==> src/rtl/key_filter_pkg.sv <==
// Shared definitions for the multi-key push-button conditioner:
// per-channel state encoding, default 50 MHz timing and width helpers.
package key_filter_pkg;

  typedef enum logic [1:0] {
    IDLE    = 2'd0,
    FILT_DN = 2'd1,
    DOWN    = 2'd2,
    FILT_UP = 2'd3
  } key_fsm_e;

  localparam int DEF_NUM_KEYS      = 4;
  localparam int DEF_DEB_CYCLES    = 1_000_000;   // 20 ms
  localparam int DEF_LONG_CYCLES   = 50_000_000;  // 1 s
  localparam int DEF_REPEAT_CYCLES = 10_000_000;  // 200 ms
  localparam int DEF_CNT_W         = 26;

  // Smallest r with 2**r >= value.
  function automatic int clog2(input longint unsigned value);
    int r;
    r = 0;
    for (int i = 0; i < 64; i++) begin
      if ((64'd1 << i) < value) r = i + 1;
    end
    return r;
  endfunction

  function automatic int max3(input int a, input int b, input int c);
    int m;
    m = (a > b) ? a : b;
    return (m > c) ? m : c;
  endfunction

endpackage

==> src/rtl/key_filter_ch.sv <==
// One key channel: two-flop synchroniser, debounce FSM, hold/repeat timer
// and registered level/press/release/long outputs.
module key_filter_ch
  import key_filter_pkg::*;
#(
  parameter int DEB_CYCLES    = DEF_DEB_CYCLES,
  parameter int LONG_CYCLES   = DEF_LONG_CYCLES,
  parameter int REPEAT_CYCLES = DEF_REPEAT_CYCLES,
  parameter int CNT_W         = DEF_CNT_W
) (
  input  logic Clk,
  input  logic Rst,
  input  logic key_in,
  output logic key_state,
  output logic key_press,
  output logic key_release,
  output logic key_long
);

  localparam logic [CNT_W-1:0] DEB_LAST  = CNT_W'(DEB_CYCLES - 1);
  localparam logic [CNT_W-1:0] LONG_LAST = CNT_W'(LONG_CYCLES - 1);
  localparam logic [CNT_W-1:0] REP_LAST  = CNT_W'((REPEAT_CYCLES == 0) ? 0 : REPEAT_CYCLES - 1);
  localparam bit               REPEAT_EN = (REPEAT_CYCLES != 0);

  logic             sync_1;
  logic             key_s;
  key_fsm_e         state, state_nxt;
  logic [CNT_W-1:0] deb_cnt, deb_nxt;
  logic [CNT_W-1:0] hold_cnt, hold_nxt;
  logic             first, first_nxt;
  logic             long_hit;
  logic             press_nxt, release_nxt, long_nxt, level_nxt;

  // Synchroniser resets to the released level so reset never looks like a press.
  always_ff @(posedge Clk or posedge Rst) begin
    if (Rst) begin
      sync_1 <= 1'b1;
      key_s  <= 1'b1;
    end else begin
      // NOTE: non-blocking assignments let key_s take the old sync_1, giving two real flop stages.
      sync_1 <= key_in;
      key_s  <= sync_1;
    end
  end

  always_ff @(posedge Clk or posedge Rst) begin
    if (Rst) begin
      state       <= IDLE;
      deb_cnt     <= '0;
      hold_cnt    <= '0;
      first       <= 1'b0;
      key_state   <= 1'b0;
      key_press   <= 1'b0;
      key_release <= 1'b0;
      key_long    <= 1'b0;
    end else begin
      state       <= state_nxt;
      deb_cnt     <= deb_nxt;
      hold_cnt    <= hold_nxt;
      first       <= first_nxt;
      key_state   <= level_nxt;
      key_press   <= press_nxt;
      key_release <= release_nxt;
      key_long    <= long_nxt;
    end
  end

  assign long_hit = first ? (hold_cnt == LONG_LAST)
                          : (REPEAT_EN && (hold_cnt == REP_LAST));

  always_comb begin
    // NOTE: every variable gets a default first so no path through the case infers a latch.
    state_nxt = state;
    deb_nxt   = deb_cnt;
    hold_nxt  = hold_cnt;
    first_nxt = first;
    case (state)
      IDLE: begin
        if (!key_s) begin
          state_nxt = FILT_DN;
          deb_nxt   = '0;
        end
      end
      FILT_DN: begin
        if (key_s) begin
          state_nxt = IDLE;
        end else if (deb_cnt == DEB_LAST) begin
          state_nxt = DOWN;
          hold_nxt  = '0;
          first_nxt = 1'b1;
        end else begin
          deb_nxt = deb_cnt + 1'b1;
        end
      end
      DOWN: begin
        if (key_s) begin
          state_nxt = FILT_UP;
          deb_nxt   = '0;
        end else if (long_hit) begin
          hold_nxt  = '0;
          first_nxt = 1'b0;
        end else if (!first && !REPEAT_EN) begin
          // Repeat disabled: park the timer once the single long pulse is out.
          if (hold_cnt != '1) hold_nxt = hold_cnt + 1'b1;
        end else begin
          hold_nxt = hold_cnt + 1'b1;
        end
      end
      FILT_UP: begin
        // A bounce back down resumes the hold timer where it was frozen.
        if (!key_s) begin
          state_nxt = DOWN;
        end else if (deb_cnt == DEB_LAST) begin
          state_nxt = IDLE;
        end else begin
          deb_nxt = deb_cnt + 1'b1;
        end
      end
      default: state_nxt = IDLE;
    endcase
  end

  always_comb begin
    press_nxt   = (state == FILT_DN) && !key_s && (deb_cnt == DEB_LAST);
    release_nxt = (state == FILT_UP) &&  key_s && (deb_cnt == DEB_LAST);
    long_nxt    = (state == DOWN)    && !key_s && long_hit;
    level_nxt   = (state_nxt == DOWN) || (state_nxt == FILT_UP);
  end

endmodule

==> src/rtl/key_filter_multi.sv <==
// N-channel push-button conditioner: replicates key_filter_ch per key pin
// and concatenates the per-channel level and event outputs.
module key_filter_multi
  import key_filter_pkg::*;
#(
  parameter int NUM_KEYS      = DEF_NUM_KEYS,
  parameter int DEB_CYCLES    = DEF_DEB_CYCLES,
  parameter int LONG_CYCLES   = DEF_LONG_CYCLES,
  parameter int REPEAT_CYCLES = DEF_REPEAT_CYCLES,
  parameter int CNT_W         = DEF_CNT_W
) (
  input  logic                Clk,
  input  logic                Rst,
  input  logic [NUM_KEYS-1:0] key_in,
  output logic [NUM_KEYS-1:0] key_state,
  output logic [NUM_KEYS-1:0] key_press,
  output logic [NUM_KEYS-1:0] key_release,
  output logic [NUM_KEYS-1:0] key_long
);

  localparam int MAX_CYCLES = max3(DEB_CYCLES, LONG_CYCLES, REPEAT_CYCLES);

  if (NUM_KEYS < 1 || NUM_KEYS > 32) begin : g_bad_num_keys
    $error("key_filter_multi: NUM_KEYS must be 1..32");
  end
  if (DEB_CYCLES < 2) begin : g_bad_deb
    $error("key_filter_multi: DEB_CYCLES must be at least 2");
  end
  if (LONG_CYCLES < 2) begin : g_bad_long
    $error("key_filter_multi: LONG_CYCLES must be at least 2");
  end
  if (REPEAT_CYCLES < 0) begin : g_bad_repeat
    $error("key_filter_multi: REPEAT_CYCLES must not be negative");
  end
  if (CNT_W < clog2(longint'(MAX_CYCLES) + 1)) begin : g_bad_cnt_w
    $error("key_filter_multi: CNT_W too small for the longest timing constant");
  end

  for (genvar i = 0; i < NUM_KEYS; i++) begin : g_ch
    key_filter_ch #(
      .DEB_CYCLES   (DEB_CYCLES),
      .LONG_CYCLES  (LONG_CYCLES),
      .REPEAT_CYCLES(REPEAT_CYCLES),
      .CNT_W        (CNT_W)
    ) u_ch (
      .Clk        (Clk),
      .Rst        (Rst),
      .key_in     (key_in[i]),
      .key_state  (key_state[i]),
      .key_press  (key_press[i]),
      .key_release(key_release[i]),
      .key_long   (key_long[i])
    );
  end

endmodule

==> config.mk <==
export PLATFORM = ihp-sg13g2
export DESIGN_NAME = key_filter_multi
export DESIGN_NICKNAME = d
export VERILOG_FILES = /design/src/rtl/key_filter_pkg.sv /design/src/rtl/key_filter_ch.sv /design/src/rtl/key_filter_multi.sv
export SDC_FILE = /design/constraint.sdc
export NUM_CORES = 1
export LEC_CHECK = 0
export BUFFER_PORTS_ARGS = -buffer_cell sg13g2_buf_2
export CAP_MARGIN = 20
export CELL_PAD_IN_SITES_DETAIL_PLACEMENT = 0
export CELL_PAD_IN_SITES_GLOBAL_PLACEMENT = 1
export CORE_MARGIN = 20
export CORE_UTILIZATION = 50
export CTS_CLUSTER_DIAMETER = 150
export DETAILED_ROUTE_END_ITERATION = 16
export PLACE_DENSITY_LB_ADDON = 0.1
export SLEW_MARGIN = 20
export SYNTH_ARGS = -nofsm -noshare
export SYNTH_HDL_FRONTEND = slang
export SYNTH_SLANG_ARGS = --single-unit
==> constraint.sdc <==
create_clock -name Clk -period 7.3 [get_ports Clk]
set_input_delay 1.46 -clock Clk [delete_from_list [all_inputs] [get_ports Clk]]
set_output_delay 1.46 -clock Clk [all_outputs]
set_load 0.03 [all_outputs]
-- Word level (Yosys, flattened, before mapping)
Index checks and enable logic that the tools add are counted.
- bits in writable memories: 0
- input port bits: 6
- output and inout port bits: 16
- memory bits (read-only): 0
- latch bits: 0
- memories: 0
- register bits: 244
- add/sub/neg operators: 8
- equality and inequality tests: 60
- $lt $le $gt $ge: 0
- shift operators: 0
- multiply operators: 0
- mux-type cells: 96
- bitwise logic cells: 0
- reduce and logical (&&, ||, !) cells: 52
- div/mod/pow operators: 0
- operators with widths (kind ; count):
    26-bit 2-to-1 mux ; 36
    26-bit one-hot mux with 4 select lines ; 4
    26-bit by 1-bit adder with 26-bit output (second input constant) ; 8
    26-bit one-hot mux with 2 select lines ; 4
    26-bit by 20-bit == test with 1-bit output (second input constant) ; 4
    26-bit by 24-bit == test with 1-bit output (second input constant) ; 4
    26-bit == test (second input constant) ; 4
    2-bit 2-to-1 mux ; 24
    2-bit == test (second input constant) ; 16
    2-bit by 1-bit != test with 1-bit output (second input constant) ; 16
    2-bit one-hot mux with 4 select lines ; 4
    4-bit AND reduction ; 8
    1-bit logical AND ; 24
    2-bit != test (second input constant) ; 12
    1-bit 2-to-1 mux ; 20
    5-bit AND reduction ; 4
    2-bit by 1-bit == test with 1-bit output (second input constant) ; 4
    2-bit logical NOT ; 4
    1-bit one-hot mux with 2 select lines ; 4
    2-bit nonzero test ; 4
    1-bit logical NOT ; 4
    1-bit logical OR ; 4

-- Logic depth before layout (Yosys ltp)
- depth after elaboration: 6
- gate-level depth with buffers: 11
- mapped depth without buffers: 7

-- Hierarchy
A second synthesis with hierarchy kept.
- cell total of the unflattened synthesis: 1516
- area, all modules: 24259.0 um2
- modules (own cells, without submodules) (module ; area an instance (um2) ; times used ; cells each):
    key_filter_ch (g_ch[0].u_ch ...) ; 6021.7 ; 3 ; 374
    key_filter_ch (g_ch[3].u_ch) ; 6194.1 ; 1 ; 394

-- Least setup slack after synthesis
OpenSTA, ideal clock, no wires.
- path kind: reg-to-output
- start: register g_ch[2].u_ch.key_state
- end: output key_state[2]
- slack: 5.478 ns
- arrival time: 0.362 ns
- stages on the path, launching flop included: 2
- path through: dfrbpq_1 buf_1
- RTL lines (item ; RTL line ; source):
    start: declaration ; key_filter_ch.sv:14 ; output logic key_state,
    start signal: assignment ; key_filter_ch.sv:61 ; key_state <= level_nxt;
    end: declaration ; key_filter_multi.sv:15 ; output logic [NUM_KEYS-1:0] key_state,
No word-level cell between the ends.

==> impl_metrics.json <==
{
  "outcome": "finished clean",
  "synth.distinct_cells": 35,
  "critical_path_depth": 9,
  "portBuffers": 21,
  "tns_ps": 0,
  "ys_seq_area_share_pct": 45.8,
  "crit_type": "in -> async",
  "drive_gt1_share_pct": 4.79,
  "dieHeight_um": 267,
  "initial_utilization_pct": 50.9,
  "ys_ff_latch": 240,
  "cap_violations": 0,
  "max-clock-path-buffers": 3,
  "synth.largest_area_cell": "dfrbpq_1",
  "relSlewSlack_pct": 80.5,
  "hpwl_mm": 30.0,
  "boundaryPins": 22,
  "slowest_stage": "buf_1",
  "hold_viol": 0,
  "clkSinkCount": 240,
  "clock.fmax_mhz": 316,
  "path_clk_slew_ps": 20,
  "drt-wirelength-per-cell_um": 24.8,
  "intPower_mw": 2.55,
  "rsz0062_at_grt": "no",
  "power.net_switching_uw": 450,
  "synth_area_per_cell_um2": 15.2,
  "numCtsBuffers": 39,
  "syn2layout_area_growth_pct": 3.43,
  "cp-startpoint": "Rst",
  "finalCritPeriodShare_pct": 43.4,
  "p_leak_nw": 1620,
  "drv_slew": 0,
  "finalPower_mw": 3.00,
  "critical_path.max_fanout": 8,
  "netlist_top_cells_count": "dfrbpq_1 (240), nand2_1 (139), o21ai_1 (133)",
  "drt_iter0_drc": 475,
  "root_buffer": "buf_8",
  "drv_fanout": 0,
  "core_mm2": 0.0504,
  "cts_resized": 0,
  "ir_drop_mv": 1.79,
  "syn_area_mm2": 0.0257,
  "die_w_um": 267,
  "antenna_found_initial": 0,
  "synth_warnings": 1,
  "synth_top_area_share_pct": 45.8,
  "tightest_slew_ps": 488,
  "vias": 11223,
  "grt_max_degree": 9,
  "nNetsFinal": 1675,
  "power_density_mw_per_mm2": 113,
  "critPathTopFamily": "buffers and inverters",
  "syn_inst": 1685,
  "h-tree-depth": 3,
  "crit_end": "g_ch[3].u_ch.deb_cnt[20]",
  "r2r_start": "g_ch[3].u_ch.deb_cnt[0]",
  "rows": 59,
  "pre_cts_ws_ps": 3770,
  "n_antenna_cell": 0,
  "p_clk_share_pct": 37.0,
  "cp.arrival_ps": 3290,
  "path_buf_inv": 9,
  "drc": 0,
  "endpoint_kind": "async pin",
  "routabilityCongestion": 0.479,
  "final.setup_skew_ps": 8.91,
  "firstDrtPassIters": 5,
  "sequentialPowerShare_pct": 60.7,
  "cts_tree": "done",
  "grt-ovfl-total": 0,
  "combPwrFrac_pct": 2.3,
  "post-cts-setup-buffers": 0,
  "reg2regPathDepth": 8,
  "slowest_delay_ps": 260,
  "cp_cell_sequence": "buf_2 > inv_1 > buf_1 > buf_1 > buf_1 > buf_1 > buf_1 > buf_1 > buf_1",
  "reg2reg_setup_slack_ps": 5130,
  "rr_endpoint": "g_ch[3].u_ch.deb_cnt[25]",
  "ys_top_cells_by_area": "dfrbpq_1 (46%), o21ai_1 (4.7%), nand2_1 (3.9%)",
  "synth.most_common_cell": "dfrbpq_1",
  "worstPathRequired_ps": 7420,
  "grt.total_usage_pct": 7.61,
  "final_antenna_net_count": 0,
  "synth_nets": 1691,
  "viasPerCell": 6.72,
  "finalCriticalPeriod_ps": 3170,
  "critPathLaunchType": "primary input",
  "wl_mm": 41.4,
  "taps": 0,
  "worst_slack_ps": 4130,
  "hold_path_class": "reg -> reg",
  "switching_share_pct": 15.0,
  "cpMostUsedCell": "buf_1",
  "synth-main-ff-cell": "dfrbpq_1",
  "grt_pass1_wl_mm": 69.0,
  "grt_pass1_vias": 11284,
  "clock_latency_ps": 290,
  "setup_viol": 0,
  "die_area_mm2": 0.0711,
  "hold_buffers": 0
}
## metrics by stage
step,instances,hold slack [ps],area (µm²),util (%)
4_1_cts,1669,193,26600,52.7
3_5_place_dp,1628,186,24900,49.4
6_report,1669,191,26600,52.7
5_1_grt,1669,201,26600,52.7
2_1_floorplan,1685,184,25700,-
3_3_place_gp,1628,186,24900,49.4
## cell families after synthesis
family	Yosys count	share of synthesized area (%)
and+or+nand+nor	800	29.7
DFF	240	45.8
buffers and inverters	279	8.87
xor gates and xnor gates	50	2.83
muxes	20	1.41
AOI/OAI and AO/OA	296	11.4
## sequential cells by signal, summed over array words and instances, names as in the netlist
| register | count |
|---|---|
| g_ch.u_ch.deb_cnt | 104 |
| g_ch.u_ch.first | 4 |
| g_ch.u_ch.hold_cnt | 104 |
| g_ch.u_ch.key_long | 4 |
| g_ch.u_ch.key_press | 4 |
| g_ch.u_ch.key_release | 4 |
| g_ch.u_ch.key_s | 4 |
| g_ch.u_ch.key_state | 4 |
| g_ch.u_ch.state | 4 |
| g_ch.u_ch.sync_1 | 4 |
## final cells by class
| type | instances | area (µm²) |
|---|---|---|
| Fill cell | 2786 | 23900 |
| Sequential cell | 240 | 11800 |
| Multi-Input combinational cell | 1166 | 11600 |
| Clock buffer | 41 | 1660 |
| Timing Repair Buffer | 131 | 989 |
| Inverter | 91 | 504 |
## worst register-to-register path, stage by stage (launching register included)
cell      delay (ps)
dfrbpq_1         240
nand3_1          290
nor3_1           300
nand4_1          430
nand2_1          330
buf_1            220
inv_1             90
nand4_1           60
nand3_1           70
## layout by cell type, fill, tap and decap left out, types with 79 or more instances in the layout
master / n
nand2_1: 139
nand4_1: 84
nand3_1: 110
nor2_1: 124
inv_1: 88
a21oi_1: 79
dfrbpq_1: 240
buf_1: 110
o21ai_1: 133
## power groups by stage
| stage | clock network [mW] | logic, mW | registers [mW] |
|---|---|---|---|
| floorplan | 0 | 0.0633 | 1.85 |
| global placement | 0 | 0.0691 | 1.84 |
| detailed placement | 0 | 0.0693 | 1.84 |
| CTS | 1.13 | 0.0696 | 1.82 |
| global route | 1.18 | 0.0783 | 1.83 |
| finish | 1.11 | 0.0679 | 1.82 |
## how the worst min path moves through the flow
stage / startpoint / endpoint / cells after the start
global placement: g_ch[3].u_ch.sync_1 / g_ch[3].u_ch.key_s / 0
global route: g_ch[3].u_ch.sync_1 / g_ch[3].u_ch.key_s / 0
floorplan: g_ch[0].u_ch.sync_1 / g_ch[0].u_ch.key_s / 0
CTS: g_ch[3].u_ch.sync_1 / g_ch[3].u_ch.key_s / 0
detailed placement: g_ch[3].u_ch.sync_1 / g_ch[3].u_ch.key_s / 0
finish: g_ch[1].u_ch.sync_1 / g_ch[1].u_ch.key_s / 0
## per-layer routing
layer	vias up	global-route usage [%]	wire length, µm
Metal1	5995	-	-
Metal2	5078	18.4	21900
Metal3	148	12.6	18700
Metal4	2	0	819
Metal5	-	0	5
Power figures use the tool's default switching activity.
